--- config.mk ---
export PLATFORM = asap7
export DESIGN_NAME = bcd_timer_scan
export DESIGN_NICKNAME = d
export VERILOG_FILES = /design/src/rtl/bcd_timer_pkg.sv /design/src/rtl/bcd_digit.sv /design/src/rtl/bcd_timer_scan.sv
export SDC_FILE = /design/constraint.sdc
export NUM_CORES = 1
export LEC_CHECK = 0
export ABC_AREA = 1
export BUFFER_PORTS_ARGS = -buffer_cell BUFx2_ASAP7_75t_R
export CAP_MARGIN = 30
export CELL_PAD_IN_SITES_DETAIL_PLACEMENT = 1
export CELL_PAD_IN_SITES_GLOBAL_PLACEMENT = 2
export CORE_UTILIZATION = 35
export CORNER = WC
export DETAILED_ROUTE_END_ITERATION = 8
export GPL_TIMING_DRIVEN = 0
export HOLD_SLACK_MARGIN = 10.0
export PLACE_DENSITY = 0.9
export SYNTH_ARGS = -nofsm -noshare
export SYNTH_HDL_FRONTEND = slang
export SYNTH_SLANG_ARGS = --single-unit
--- constraint.sdc ---
# times in ps, capacitances in fF
create_clock -name clk -period 330 [get_ports clk]
set_input_delay 16.5 -clock clk [delete_from_list [all_inputs] [get_ports clk]]
set_output_delay 16.5 -clock clk [all_outputs]
set_load 2 [all_outputs]
--- src/rtl/bcd_timer_pkg.sv ---
// Shared constants for the BCD timer: active-low 7-segment codes {dp,g,f,e,d,c,b,a}
// and the digit decode used by the scan driver.
package bcd_timer_pkg;

   localparam logic [3:0] BCD_MAX = 4'd9;

   localparam logic [7:0] SEG_0     = 8'hC0;
   localparam logic [7:0] SEG_1     = 8'hF9;
   localparam logic [7:0] SEG_2     = 8'hA4;
   localparam logic [7:0] SEG_3     = 8'hB0;
   localparam logic [7:0] SEG_4     = 8'h99;
   localparam logic [7:0] SEG_5     = 8'h92;
   localparam logic [7:0] SEG_6     = 8'h82;
   localparam logic [7:0] SEG_7     = 8'hF8;
   localparam logic [7:0] SEG_8     = 8'h80;
   localparam logic [7:0] SEG_9     = 8'h90;
   localparam logic [7:0] SEG_BLANK = 8'hFF;

   function automatic logic [7:0] bcd_to_seg(input logic [3:0] digit);
      logic [7:0] s;
      case (digit)
         4'd0:    s = SEG_0;
         4'd1:    s = SEG_1;
         4'd2:    s = SEG_2;
         4'd3:    s = SEG_3;
         4'd4:    s = SEG_4;
         4'd5:    s = SEG_5;
         4'd6:    s = SEG_6;
         4'd7:    s = SEG_7;
         4'd8:    s = SEG_8;
         4'd9:    s = SEG_9;
         default: s = SEG_BLANK;
      endcase
      return s;
   endfunction

endpackage

--- src/rtl/bcd_digit.sv ---
// One BCD digit of the timer chain. carry_in from the previous digit requests a step;
// carry_out propagates when this digit rolls 9->0 (up) or 0->9 (down).
module bcd_digit
   import bcd_timer_pkg::*;
(
   input  logic       clk,
   input  logic       rst_n,
   input  logic       en,
   input  logic       up_dn,
   input  logic       load,
   input  logic [3:0] load_digit,
   input  logic       carry_in,
   output logic [3:0] digit,
   output logic       carry_out
);

   assign carry_out = carry_in & (up_dn ? (digit == BCD_MAX) : (digit == 4'd0));

   always_ff @(posedge clk) begin
      if (!rst_n) begin
         digit <= 4'd0;
      end else if (load) begin
         digit <= (load_digit > BCD_MAX) ? BCD_MAX : load_digit;
      end else if (en && carry_in) begin
         if (up_dn)
            digit <= (digit == BCD_MAX) ? 4'd0 : digit + 4'd1;
         else
            digit <= (digit == 4'd0) ? BCD_MAX : digit - 4'd1;
      end
   end

endmodule

--- src/rtl/bcd_timer_scan.sv ---
// Parametrised BCD seconds timer (up/down, preset, wrap/hold) with a multiplexed
// active-low 7-segment scan driver.
module bcd_timer_scan
   import bcd_timer_pkg::*;
#(
   parameter int NUM_DIGITS = 4,
   parameter int CLK_DIV    = 25_000_000,
   parameter int SCAN_DIV   = 25_000,
   parameter int WRAP       = 1,
   parameter int BLANK_LZ   = 1
) (
   input  logic                    clk,
   input  logic                    rst_n,
   input  logic                    clk_en,
   input  logic                    run,
   input  logic                    up_dn,
   input  logic                    load,
   input  logic [4*NUM_DIGITS-1:0] load_val,
   output logic [4*NUM_DIGITS-1:0] bcd_val,
   output logic                    tick,
   output logic                    term,
   output logic [7:0]              seg,
   output logic [NUM_DIGITS-1:0]   dig_sel
);

   localparam int PW = (CLK_DIV    > 1) ? $clog2(CLK_DIV)    : 1;
   localparam int SW = (SCAN_DIV   > 1) ? $clog2(SCAN_DIV)   : 1;
   localparam int IW = (NUM_DIGITS > 1) ? $clog2(NUM_DIGITS) : 1;

   logic [PW-1:0] pre_cnt;
   logic          pre_wrap;

   assign pre_wrap = (pre_cnt == PW'(CLK_DIV - 1));

   // A load restarts the prescaler, so it also swallows a wrap in the same cycle.
   always_ff @(posedge clk) begin
      if (!rst_n) begin
         pre_cnt <= '0;
         tick    <= 1'b0;
      end else begin
         tick <= clk_en & pre_wrap & ~load;
         if (load)
            pre_cnt <= '0;
         else if (clk_en)
            pre_cnt <= pre_wrap ? '0 : pre_cnt + PW'(1);
      end
   end

   logic [NUM_DIGITS-1:0][3:0] digits;
   logic [NUM_DIGITS:0]        carry;
   logic                       count_en;
   logic                       at_term;
   logic                       step_en;

   // With carry_in tied high the chain's final carry is exactly the terminal detect.
   assign carry[0]  = 1'b1;
   assign at_term   = carry[NUM_DIGITS];
   assign count_en  = tick & run & ~load;
   assign step_en   = count_en & ((WRAP != 0) | ~at_term);

   for (genvar i = 0; i < NUM_DIGITS; i++) begin : g_dig
      bcd_digit u_dig (
         .clk        (clk),
         .rst_n      (rst_n),
         .en         (step_en),
         .up_dn      (up_dn),
         .load       (load),
         .load_digit (load_val[4*i +: 4]),
         .carry_in   (carry[i]),
         .digit      (digits[i]),
         .carry_out  (carry[i+1])
      );
   end

   assign bcd_val = digits;

   always_ff @(posedge clk) begin
      if (!rst_n)
         term <= 1'b0;
      else
         term <= count_en & at_term;
   end

   logic [NUM_DIGITS-1:0] blank;
   logic                  zero_above;

   always_comb begin
      blank      = '0;
      zero_above = 1'b1;
      for (int i = NUM_DIGITS - 1; i > 0; i--) begin
         zero_above = zero_above & (digits[i] == 4'd0);
         blank[i]   = (BLANK_LZ != 0) & zero_above;
      end
   end

   logic [SW-1:0] scan_cnt;
   logic [IW-1:0] idx;

   always_ff @(posedge clk) begin
      if (!rst_n) begin
         scan_cnt <= '0;
         idx      <= '0;
         seg      <= SEG_BLANK;
         dig_sel  <= '1;
      end else begin
         if (scan_cnt == SW'(SCAN_DIV - 1)) begin
            scan_cnt <= '0;
            idx      <= (idx == IW'(NUM_DIGITS - 1)) ? '0 : idx + IW'(1);
         end else begin
            scan_cnt <= scan_cnt + SW'(1);
         end
         seg     <= blank[idx] ? SEG_BLANK : bcd_to_seg(digits[idx]);
         dig_sel <= ~(NUM_DIGITS'(1) << idx);
      end
   end

endmodule

==> results of run 1 <==
## cell usage after synthesis, drive strengths merged, types with 3 or more instances
cell	n	area, um2
AOI21	27	3.15
AO21	36	3.18
INV	108	5.38
AOI22	7	1.02
NAND2	73	6.79
AO22	4	0.539
AND4	10	1.02
NOR2	64	6.36
XOR2	13	2.10
AND3	52	4.67
BUF	21	2.62
OA211	3	0.350
NAND3	14	2.51
DFFHQN	71	20.7
OA21	17	1.74
OR3	9	0.787
OAI21	26	3.03
AND2	31	2.83
OR2	5	0.437
NOR3	5	0.933
## through the flow
step                      TNS [ps]  utilization  cells
after floorplan              -1119            -    604
after global placement       -2354        0.392    756
after detailed placement     -2596        0.392    756
after CTS                    -1215        0.449    875
after global routing         -2204        0.470    906
final                        -1487        0.470    906
## metal layers
metal / vias up / routed length (um) / track usage
M7: - / 0 / 0
M6: 0 / 0 / 0
M5: 0 / 32 / 0.0167
M4: 41 / 129 / 0.0201
M3: 231 / 912 / 0.175
M2: 3110 / 673 / 0.173
M1: 2315 / - / -
## tightest hold or removal path, stage by stage
cell and delay, ps:
BUFx2_ASAP7_75t_R 26, INVx1_ASAP7_75t_R 12, OR3x1_ASAP7_75t_R 25, AOI21x1_ASAP7_75t_R 14, OA21x2_ASAP7_75t_R 36
## cells in the final DEF, fill, tap and decap left out, types with 3 or more instances in the layout
master                Yosys  routed
AND4x1_ASAP7_75t_R       10       8
AO21x1_ASAP7_75t_R       34      34
NOR3x1_ASAP7_75t_R        4       3
BUFx12_ASAP7_75t_R        0       3
BUFx3_ASAP7_75t_R         3      22
OAI21x1_ASAP7_75t_R      26      26
BUFx6f_ASAP7_75t_R        5      23
AND2x4_ASAP7_75t_R        2       9
AND3x4_ASAP7_75t_R        1       4
OA21x2_ASAP7_75t_R       17      17
OA211x2_ASAP7_75t_R       3       3
NOR2x1_ASAP7_75t_R       51      47
NAND3x2_ASAP7_75t_R       2       5
XOR2x2_ASAP7_75t_R       12      12
INVx1_ASAP7_75t_R        81      71
AOI22x1_ASAP7_75t_R       7       7
BUFx4_ASAP7_75t_R         1      10
DFFHQNx1_ASAP7_75t_R     71      71
OR2x2_ASAP7_75t_R         5       5
OR3x1_ASAP7_75t_R         9       9
AND2x2_ASAP7_75t_R       29      22
BUFx2_ASAP7_75t_R         7     156
NOR2x2_ASAP7_75t_R       13      17
NAND2x2_ASAP7_75t_R       7      24
AND3x1_ASAP7_75t_R       51      47
AO22x1_ASAP7_75t_R        3       3
NAND3x1_ASAP7_75t_R      12       9
NAND2x1_ASAP7_75t_R      66      49
INVx2_ASAP7_75t_R        16      24
INVx4_ASAP7_75t_R         2       5
INVx3_ASAP7_75t_R         8       7
AOI21x1_ASAP7_75t_R      27      27
## area by class of cell
cell class	count	area, um2	area share
Tap cell	104	3.03	0.0324
Clock inverter	1	0.102	0.00109
Clock buffer	15	1.66	0.0177
Tie cell	1	0.0437	0.000467
Timing Repair Buffer	183	14.8	0.158
Inverter	108	5.60	0.0598
Buffer	20	2.55	0.0272
Multi-Input combinational cell	403	45.2	0.482
Sequential cell	71	20.7	0.221
## cells by family (layout without fill, tap and decap cells)
logic type	after synthesis	count (layout)	synth area share
AO/OA/AOI/OAI	125	125	0.194
XOR/XNOR	13	13	0.0295
AND/OR/NAND/NOR	265	265	0.373
other	1	1	0.000614
buffers and inverters	129	327	0.112
flip-flops	71	71	0.291
## power by group through the flow
stage / clock, W / sequential [W] / combinational [W]
6_report: 0.000144 / 0.000212 / 0.000118
4_1_cts: 0.000145 / 0.000212 / 0.000112
5_1_grt: 0.000151 / 0.000212 / 0.000123
3_5_place_dp: 0 / 0.000220 / 0.0000953
2_1_floorplan: 0 / 0.000220 / 0.0000757
3_3_place_gp: 0 / 0.000220 / 0.0000940
## flip-flops by register name (all words and copies together), names as in the netlist
signal / flops
pre_cnt: 25
term: 1
g_dig.u_dig.digit: 16
seg: 7
scan_cnt: 15
tick: 1
idx: 2
dig_sel: 4
## repair_timing
action                                  4_1_cts  5_1_grt
endpoints found under the setup margin       55       68
hold buffers                                 30        2
pin swaps                                    43       41
endpoints found under the hold margin        25        2
resized for setup                            38       43
cloned                                        1        0
setup buffers                                72       32
## path summary, 6_finish.rpt
check / cells past startpoint / end / startpoint
setup / recovery: 9 / g_dig[1].u_dig.digit[0] / g_dig[0].u_dig.digit[3]
hold / removal: 5 / g_dig[2].u_dig.digit[1] / load_val[9]
setup reg to reg: 9 / g_dig[1].u_dig.digit[0] / g_dig[0].u_dig.digit[3]
hold reg to reg: 2 / pre_cnt[24] / pre_cnt[24]
==> impl_metrics.py, run 1 <==
metrics = {
    "timing": {
        "slew_headroom": 0.701,
        "timing.fmax_mhz": 2590,
        "grt_setup_unrepaired": "yes",
        "timing.final.setup_violations": 55,
        "slew_violations": 0,
        "hold_viol_final": 0,
        "post-route-period-util": 1.17,
        "worstMarginPinSlew_ps": 95.8,
        "post-route-worst-setup-slack_ps": -55.8,
        "final.setup_skew_ps": 6.67,
        "period_minus_slack_ps": 386,
        "fin_worst_hold_slack_ps": 13.6,
    },
    "synthesis": {
        "post_synthesis_instance_total": 604,
        "avgSynthCellArea_um2": 0.118,
        "ys_ff_latch": 71,
        "mappedNetlistNets": 626,
        "yosysWarningCount": 1,
        "ys_seq_area_frac": 0.291,
        "ys_types": 46,
        "synth_async_sr_flop_share": 0,
        "postSynth.topFlopCell": "DFFHQNx1_ASAP7_75t_R",
        "netlist_area_um2": 71.2,
    },
    "route": {
        "routed_via_density": 6.29,
        "ant_nets": 0,
        "route.final.wire_length_um": 1750,
        "vias": 5697,
        "post_drt_wl_per_cell_um": 1.93,
        "route.detailed.drc": 0,
        "detailedRoute.firstPassIterationCount": 3,
        "first_iter_violations": 57,
    },
    "power": {
        "p_switching_w": 0.000139,
        "internal_power_w": 0.000333,
        "power_density_nw_per_um2": 5050,
        "power.leakage_nw": 1250,
        "power.sequential.fraction": 0.447,
        "post-layout-total-power_w": 0.000473,
        "clock_power_share": 0.304,
        "p_sw_frac": 0.295,
        "vdd.ir_drop.worst_mv": 1.95,
        "pwr-share-comb": 0.249,
    },
    "grt": {
        "grt_first_pass_wirelength_um": 2740,
        "gr-usage-all-layers": 0.0802,
        "global_route.overflow_total": 0,
        "grt_pass1_vias": 5755,
        "grt_max_degree": 12,
    },
    "cells_and_area": {
        "layout-area-overhead-vs-synth_pct": 31.6,
        "final_area_um2": 93.7,
        "layout.nets": 819,
        "fill_cells": 1333,
        "n_antenna_cell": 0,
        "drive_gt1_frac": 0.478,
    },
    "setup_path": {
        "crit_buf_inv": 3,
        "crit_slowest_cell": "DFFHQNx1_ASAP7_75t_R",
        "worst_ep_arrival_time_ps": 462,
        "critical_path.startpoint_type": "flop",
        "critical_path.cell_chain": "INVx4, NAND2x2, OAI21x1, INVx2, NOR2x2, NOR2x2, INVx3, OA21x2, OA21x2",
        "worstSetupEndpointType": "flop",
        "cp_top_family": "flip-flops",
        "critPathMaxStageDelay_ps": 113,
        "crit_type": "reg2reg",
        "required_ps": 406,
        "crit_fanout": 5,
        "worst-r2r-setup-slack_ps": -56,
    },
    "clocking": {
        "worstSkewPairLatency_ps": 94,
        "ctsRootBufferMaster": "BUFx4_ASAP7_75t_R",
        "numCtsBuffers": 9,
        "cts.path.max_buffers": 2,
        "tritoncts_num_sinks": 71,
        "cts.clk_slew.worst_paths_ps": 34,
        "clock_tree_from_tritoncts": "done",
        "h-tree-depth": 3,
    },
    "placement": {
        "placedInstanceArea_um2": 78.2,
        "hpwl_um": 1210,
        "globalplace.congestion": 0.546,
        "placement.io_buffers": 48,
        "post-place-ws_ps": -75.8,
    },
    "floorplanning": {
        "design.portCount": 52,
        "chipWidth_um": 16.3,
        "initial_utilization": 0.357,
        "fp.dieArea_um2": 264,
        "core_area_um2": 199,
        "row_count": 52,
        "die_y_um": 16.3,
    },
    "run_status": {
        "run_status": "finished with violations",
        "failed_checks": "setup timing",
    },
    "min_path": {
        "holdCritPathClass": "in2reg",
    },
    "run": {
        "maximum_capacitance_violations": 0,
    },
}
No activity file was read; power rests on OpenSTA's default activity.
==> run 2, diff against run 1 <==
--- a/config.mk
+++ b/config.mk
@@ -10,8 +10,10 @@
 export CAP_MARGIN = 30
 export CELL_PAD_IN_SITES_DETAIL_PLACEMENT = 1
 export CELL_PAD_IN_SITES_GLOBAL_PLACEMENT = 2
+export CORE_ASPECT_RATIO = 0.75
 export CORE_UTILIZATION = 35
 export CORNER = WC
+export CTS_CLUSTER_SIZE = 30
 export DETAILED_ROUTE_END_ITERATION = 8
 export GPL_TIMING_DRIVEN = 0
 export HOLD_SLACK_MARGIN = 10.0
==> run 2 against run 1 <==
  * The run still ends with setup timing unresolved
  * Core utilization shrank 1.2 points
  * First-iteration DRC count shrank 11%
  * Highest routed layer unchanged
  * Sequential share of layout area grew 0.56 points
  * Register-to-register slack lost 8 ps
  * Clock power grew 28%
  * Hold slack lost 0.26 ps
  * Combinational power shrank 5%
  * Design area shrank 2.5%
  * Routed wire length shrank 3.1%
  * Total power grew 7.5%
  * Critical path depth shrank 1
  * Final cell count shrank 2.9%
  * Critical endpoint is now seg[2]
==> impl_metrics.py, run 2 (synthesis gave the netlist of run 1 again) <==
metrics = {
    "clocking": {
        "cts.clk_slew.worst_paths_ps": 38,
        "cts.path.max_buffers": 2,
        "numCtsBuffers": 9,
        "h-tree-depth": 3,
        "tritoncts_num_sinks": 71,
        "worstSkewPairLatency_ps": 95,
        "clock_tree_from_tritoncts": "done",
        "ctsRootBufferMaster": "BUFx4_ASAP7_75t_R",
    },
    "power": {
        "internal_power_w": 0.000368,
        "vdd.ir_drop.worst_mv": 3.38,
        "p_sw_frac": 0.275,
        "pwr-share-comb": 0.220,
        "power_density_nw_per_um2": 5570,
        "power.sequential.fraction": 0.416,
        "clock_power_share": 0.364,
        "p_switching_w": 0.000140,
        "power.leakage_nw": 1210,
    },
    "route": {
        "post_drt_wl_per_cell_um": 1.92,
        "routed_via_density": 6.39,
        "route.detailed.drc": 0,
        "first_iter_violations": 51,
        "route.final.wire_length_um": 1690,
        "vias": 5625,
        "ant_nets": 0,
        "detailedRoute.firstPassIterationCount": 3,
    },
    "grt": {
        "grt_pass1_vias": 5523,
        "grt_max_degree": 13,
        "groute.layer.m2.usage": 0.179,
        "global_route.overflow_total": 0,
        "global_route.peak_usage_layer": "M2",
        "grt_first_pass_wirelength_um": 2670,
        "grt_use_m3": 0.150,
        "gr-usage-all-layers": 0.0773,
        "groute.layer.m4.usage": 0.0299,
    },
    "timing": {
        "fin_worst_hold_slack_ps": 13.4,
        "post-route-worst-setup-slack_ps": -63.8,
        "grt_setup_unrepaired": "yes",
        "timing.final.setup_violations": 56,
        "worstMarginPinSlew_ps": 100,
        "hold_viol_final": 0,
        "timing.fmax_mhz": 2540,
        "post-route-period-util": 1.19,
        "slew_violations": 0,
        "period_minus_slack_ps": 394,
        "final.setup_skew_ps": 7.38,
        "slew_headroom": 0.686,
    },
    "run": {
        "maximum_capacitance_violations": 0,
    },
    "cells_and_area": {
        "drive_gt1_frac": 0.459,
        "layout.nets": 807,
        "mostFrequentLayoutCells": "BUFx2_ASAP7_75t_R, DFFHQNx1_ASAP7_75t_R, INVx1_ASAP7_75t_R",
        "reg.largest.list": "pre_cnt x25, g_dig.u_dig.digit x16, scan_cnt x15",
        "largest_register_ffs": 25,
        "max_flop_register": "pre_cnt",
        "n_antenna_cell": 0,
        "layout.cells.most_common": "BUFx2_ASAP7_75t_R",
        "layout-area-overhead-vs-synth_pct": 28.3,
    },
    "placement": {
        "post-place-ws_ps": -78.4,
        "hpwl_um": 1200,
        "globalplace.congestion": 0.553,
        "placement.io_buffers": 48,
    },
    "min_path": {
        "min_to": "g_dig[3].u_dig.digit[0]",
        "hold_depth": 6,
        "worstHoldStart": "load_val[12]",
        "holdCritPathClass": "in2reg",
    },
    "setup_path": {
        "worst_r2r_startpoint": "g_dig[0].u_dig.digit[1]",
        "crit_type": "reg2reg",
        "reg2reg_depth": 8,
        "worstSetupEndpointType": "flop",
        "critical_path.startpoint_type": "flop",
        "crit_fanout": 4,
        "worst-r2r-setup-slack_ps": -64,
        "worst_ep_arrival_time_ps": 467,
        "critical_path.reg2reg.endpoint": "seg[2]",
        "required_ps": 403,
    },
    "floorplanning": {
        "core_area_um2": 199,
        "chipWidth_um": 18.5,
        "design.portCount": 52,
        "die_y_um": 14.4,
        "initial_utilization": 0.357,
        "row_count": 45,
        "fp.dieArea_um2": 265,
    },
    "run_status": {
        "failed_checks": "setup timing",
        "run_status": "finished with violations",
    },
}
-- run 2: how the worst max path moves through the flow --
stage	start	endpoint	slack, ps
after detailed placement	pre_cnt[18]	pre_cnt[24]	-78
after global routing	g_dig[0].u_dig.digit[0]	g_dig[3].u_dig.digit[1]	-80
final	g_dig[0].u_dig.digit[1]	seg[2]	-64
after global placement	g_dig[0].u_dig.digit[1]	g_dig[3].u_dig.digit[1]	-75
after CTS	idx[0]	seg[1]	-62
after floorplan	g_dig[0].u_dig.digit[3]	g_dig[3].u_dig.digit[3]	-46
-- run 2: worst max-delay path, stage by stage, from the launching register on --
cell	delay, ps
DFFHQNx1_ASAP7_75t_R	120
INVx2_ASAP7_75t_R	44
AOI22x1_ASAP7_75t_R	37
NAND2x2_ASAP7_75t_R	41
INVx3_ASAP7_75t_R	22
NAND2x2_ASAP7_75t_R	29
NAND2x1_ASAP7_75t_R	21
AND2x4_ASAP7_75t_R	38
NAND2x2_ASAP7_75t_R	16
-- run 2: repair_timing --
action	CTS	global route
setup buffers	60	28
gates resized for setup	34	27
endpoints found under the setup margin	57	62
gates cloned	1	0
hold buffers	32	3
pin swaps	44	42
endpoints found under the hold margin	21	3
-- run 2: per-layer routing --
layer	wire, um	up-vias
M5	38	0
M4	146	45
M2	690	3048
M6	0	0
M1	-	2292
M3	818	240
M7	0	-
-- run 2: per-stage QoR --
stage               TNS [ps]  power, W  instances  cell area, um2   util
global placement       -2388  0.000314        742            77.8  0.390
floorplan              -1119  0.000295        604            71.7      -
CTS                    -1423  0.000506        851            88.5  0.443
detailed placement     -2649  0.000315        742            77.8  0.390
finish                 -1622  0.000509        880            91.3  0.458
global route           -2454  0.000523        880            91.3  0.458
-- run 2: layout make-up --
class	count	area (um2)
fillers	1344	108
plain buffers	20	2.55
multi-input cells	403	44.1
well taps	90	2.62
repair buffers	171	13.2
tie cells	1	0.0437
clock buffers	14	2.27
inverters	108	5.63
flip-flops and latches	71	20.7
clock inverters	2	0.146
-- run 2: power by group through the flow --
stage	sequential (W)	combinational, W	clock (W)
after floorplan	0.000220	0.0000757	0
after global placement	0.000220	0.0000939	0
after detailed placement	0.000220	0.0000949	0
after CTS	0.000212	0.000108	0.000186
after global routing	0.000212	0.000118	0.000193
final	0.000212	0.000112	0.000185
==> run 3, diff against run 2 <==
--- a/config.mk
+++ b/config.mk
@@ -17,7 +17,7 @@
 export DETAILED_ROUTE_END_ITERATION = 8
 export GPL_TIMING_DRIVEN = 0
 export HOLD_SLACK_MARGIN = 10.0
-export PLACE_DENSITY = 0.9
+export PLACE_DENSITY = 0.84
 export SYNTH_ARGS = -nofsm -noshare
 export SYNTH_HDL_FRONTEND = slang
 export SYNTH_SLANG_ARGS = --single-unit
==> run 3 against run 2 <==
  * Design area increased by 2.4%
  * Hold slack improved by 0.59 ps
  * Sequential cell count did not move
  * Die area is the same
  * The run still ends with setup timing unresolved
  * Largest cell class unchanged
  * Clock skew increased by 0.71 ps
  * Register-to-register slack better by 4 ps
  * Via count is 1.7% higher
  * Sequential share of layout area fell by 0.53 points
  * Fmax increased by 1.0%
  * Critical path type unchanged
==> impl_metrics.py, run 3 (synthesis gave the netlist of run 1 again) <==
metrics = {
    "run_status": {
        "run_status": "finished with violations",
        "failed_checks": "setup timing",
    },
    "power": {
        "power.leakage_nw": 1260,
        "vdd.ir_drop.worst_mv": 2.50,
        "post-layout-total-power_w": 0.000489,
        "power_density_nw_per_um2": 5230,
    },
    "cells_and_area": {
        "drive_gt1_frac": 0.477,
        "final_area_um2": 93.5,
        "multi_input_area_um2": 44.4,
        "layout.area.seq_um2": 20.7,
        "fill_cells": 1387,
        "layout.cells.most_common": "BUFx2_ASAP7_75t_R",
        "reg.largest.list": "pre_cnt x25, g_dig.u_dig.digit x16, scan_cnt x15",
        "max_flop_register": "pre_cnt",
        "final-instance-count-excl-fill": 901,
        "layout-area-overhead-vs-synth_pct": 31.4,
        "layout.nets": 828,
        "largest_register_ffs": 25,
        "n_antenna_cell": 0,
        "mostFrequentLayoutCells": "BUFx2_ASAP7_75t_R, DFFHQNx1_ASAP7_75t_R, INVx1_ASAP7_75t_R",
    },
    "placement": {
        "globalplace.congestion": 0.546,
        "post-place-ws_ps": -79.8,
        "placedCellCount": 742,
        "placedInstanceArea_um2": 77.8,
        "placement.io_buffers": 48,
        "hpwl_um": 1190,
    },
    "setup_path": {
        "crit_type": "reg2reg",
        "crit_buf_inv": 2,
        "worst_ep_arrival_time_ps": 468,
        "crit_fanout": 3,
        "critical_path.startpoint_type": "flop",
        "required_ps": 408,
        "worstSetupEndpointType": "flop",
        "worst-r2r-setup-slack_ps": -60,
        "critPathMaxStageDelay_ps": 118,
        "cp_top_family": "compound AO/OA/AOI/OAI gates",
        "critical_path.cell_chain": "INVx4, NAND2x1, OAI21x1, INVx2, NOR2x2, NAND2x2, OAI21x1, AO21x2, NOR2x2",
        "crit_slowest_cell": "DFFHQNx1_ASAP7_75t_R",
    },
    "timing": {
        "timing.fmax_mhz": 2560,
        "final.setup_skew_ps": 8.09,
        "timing.setup.tns_ps": -1721,
        "timing.final.setup_violations": 54,
        "hold_viol_final": 0,
        "post-route-period-util": 1.18,
        "period_minus_slack_ps": 390,
        "post-route-worst-setup-slack_ps": -60.0,
        "grt_setup_unrepaired": "yes",
        "slew_headroom": 0.704,
        "worstMarginPinSlew_ps": 94.8,
        "slew_violations": 0,
    },
    "floorplanning": {
        "fp.dieArea_um2": 265,
        "die_y_um": 14.4,
        "core_area_um2": 199,
        "design.portCount": 52,
        "chipWidth_um": 18.5,
        "initial_utilization": 0.357,
        "row_count": 45,
    },
    "clocking": {
        "numCtsBuffers": 9,
        "cts.clk_slew.worst_paths_ps": 40,
        "tritoncts_num_sinks": 71,
        "worstSkewPairLatency_ps": 96,
        "cts.path.max_buffers": 2,
        "ctsRootBufferMaster": "BUFx4_ASAP7_75t_R",
        "h-tree-depth": 3,
        "clock_tree_from_tritoncts": "done",
    },
    "run": {
        "maximum_capacitance_violations": 0,
    },
    "grt": {
        "global_route.overflow_total": 0,
        "gr-usage-all-layers": 0.0795,
        "grt_max_degree": 14,
        "grt_first_pass_wirelength_um": 2740,
        "grt_pass1_vias": 5657,
    },
    "route": {
        "ant_nets": 0,
        "route.final.wire_length_um": 1740,
        "detailedRoute.firstPassIterationCount": 3,
        "post_drt_wl_per_cell_um": 1.93,
        "first_iter_violations": 56,
        "routed_via_density": 6.35,
        "vias": 5719,
        "route.detailed.drc": 0,
    },
    "min_path": {
        "holdCritPathClass": "in2reg",
    },
}
[run 3: changes by cell type in the layout (fill, tap and decap cells not counted), sizes merged]
cell,change
BUF,+18
INV,+3
[run 3: area by class of cell]
type / instances / share of cell area
clock buffers: 11 / 0.0167
inverters: 108 / 0.0608
well taps: 90 / 0.0281
plain buffers: 20 / 0.0270
multi-input cells: 403 / 0.474
tie cells: 1 / 0.000468
clock inverters: 5 / 0.00468
repair buffers: 192 / 0.167
flip-flops and latches: 71 / 0.221
[run 3: timing repair]
item	CTS	global route
gates resized for setup	45	39
setup buffers	79	30
pin swaps	59	42
cloned	1	0
hold buffers	36	1
setup endpoints to repair	58	69
hold endpoints to repair	26	1
[run 3: worst register-to-register path, stage by stage (launching register included)]
cell and delay [ps]:
DFFHQNx1_ASAP7_75t_R 118, INVx4_ASAP7_75t_R 23, NAND2x1_ASAP7_75t_R 21, OAI21x1_ASAP7_75t_R 32, INVx2_ASAP7_75t_R 23, NOR2x2_ASAP7_75t_R 28
NAND2x2_ASAP7_75t_R 26, OAI21x1_ASAP7_75t_R 31, AO21x2_ASAP7_75t_R 56, NOR2x2_ASAP7_75t_R 14
[run 3: where the power goes]
| group | internal, W | total, W | switching (W) |
|---|---|---|---|
| clock network | 0.0000785 | 0.000160 | 0.0000816 |
| logic | 0.0000557 | 0.000117 | 0.0000606 |
| registers | 0.000206 | 0.000211 | 0.00000480 |
| total | 0.000340 | 0.000489 | 0.000147 |
[run 3: worst paths after layout]
| check | startpoint | depth (start not counted) | to |
|---|---|---|---|
| max reg2reg | g_dig[0].u_dig.digit[3] | 9 | g_dig[3].u_dig.digit[1] |
| min | load_val[0] | 4 | g_dig[0].u_dig.digit[0] |
| max | g_dig[0].u_dig.digit[3] | 9 | g_dig[3].u_dig.digit[1] |
| min reg2reg | pre_cnt[24] | 3 | pre_cnt[24] |
[run 3: per-stage QoR]
| step | util | hold slack [ps] |
|---|---|---|
| after floorplan | - | 40.6 |
| after global placement | 0.390 | 71.4 |
| after detailed placement | 0.390 | 71.9 |
| after CTS | 0.452 | 10.7 |
| after global routing | 0.469 | 10.6 |
| final | 0.469 | 13.9 |
[run 3: routing by layer]
layer	share of wire	vias to the layer above	wire length, um	track usage
M7	0	-	0	0
M6	0	0	0	0
M5	0.021	0	36	0.0187
M4	0.077	41	134	0.0239
M3	0.49	211	842	0.158
M2	0.42	3134	723	0.185
M1	-	2333	-	-
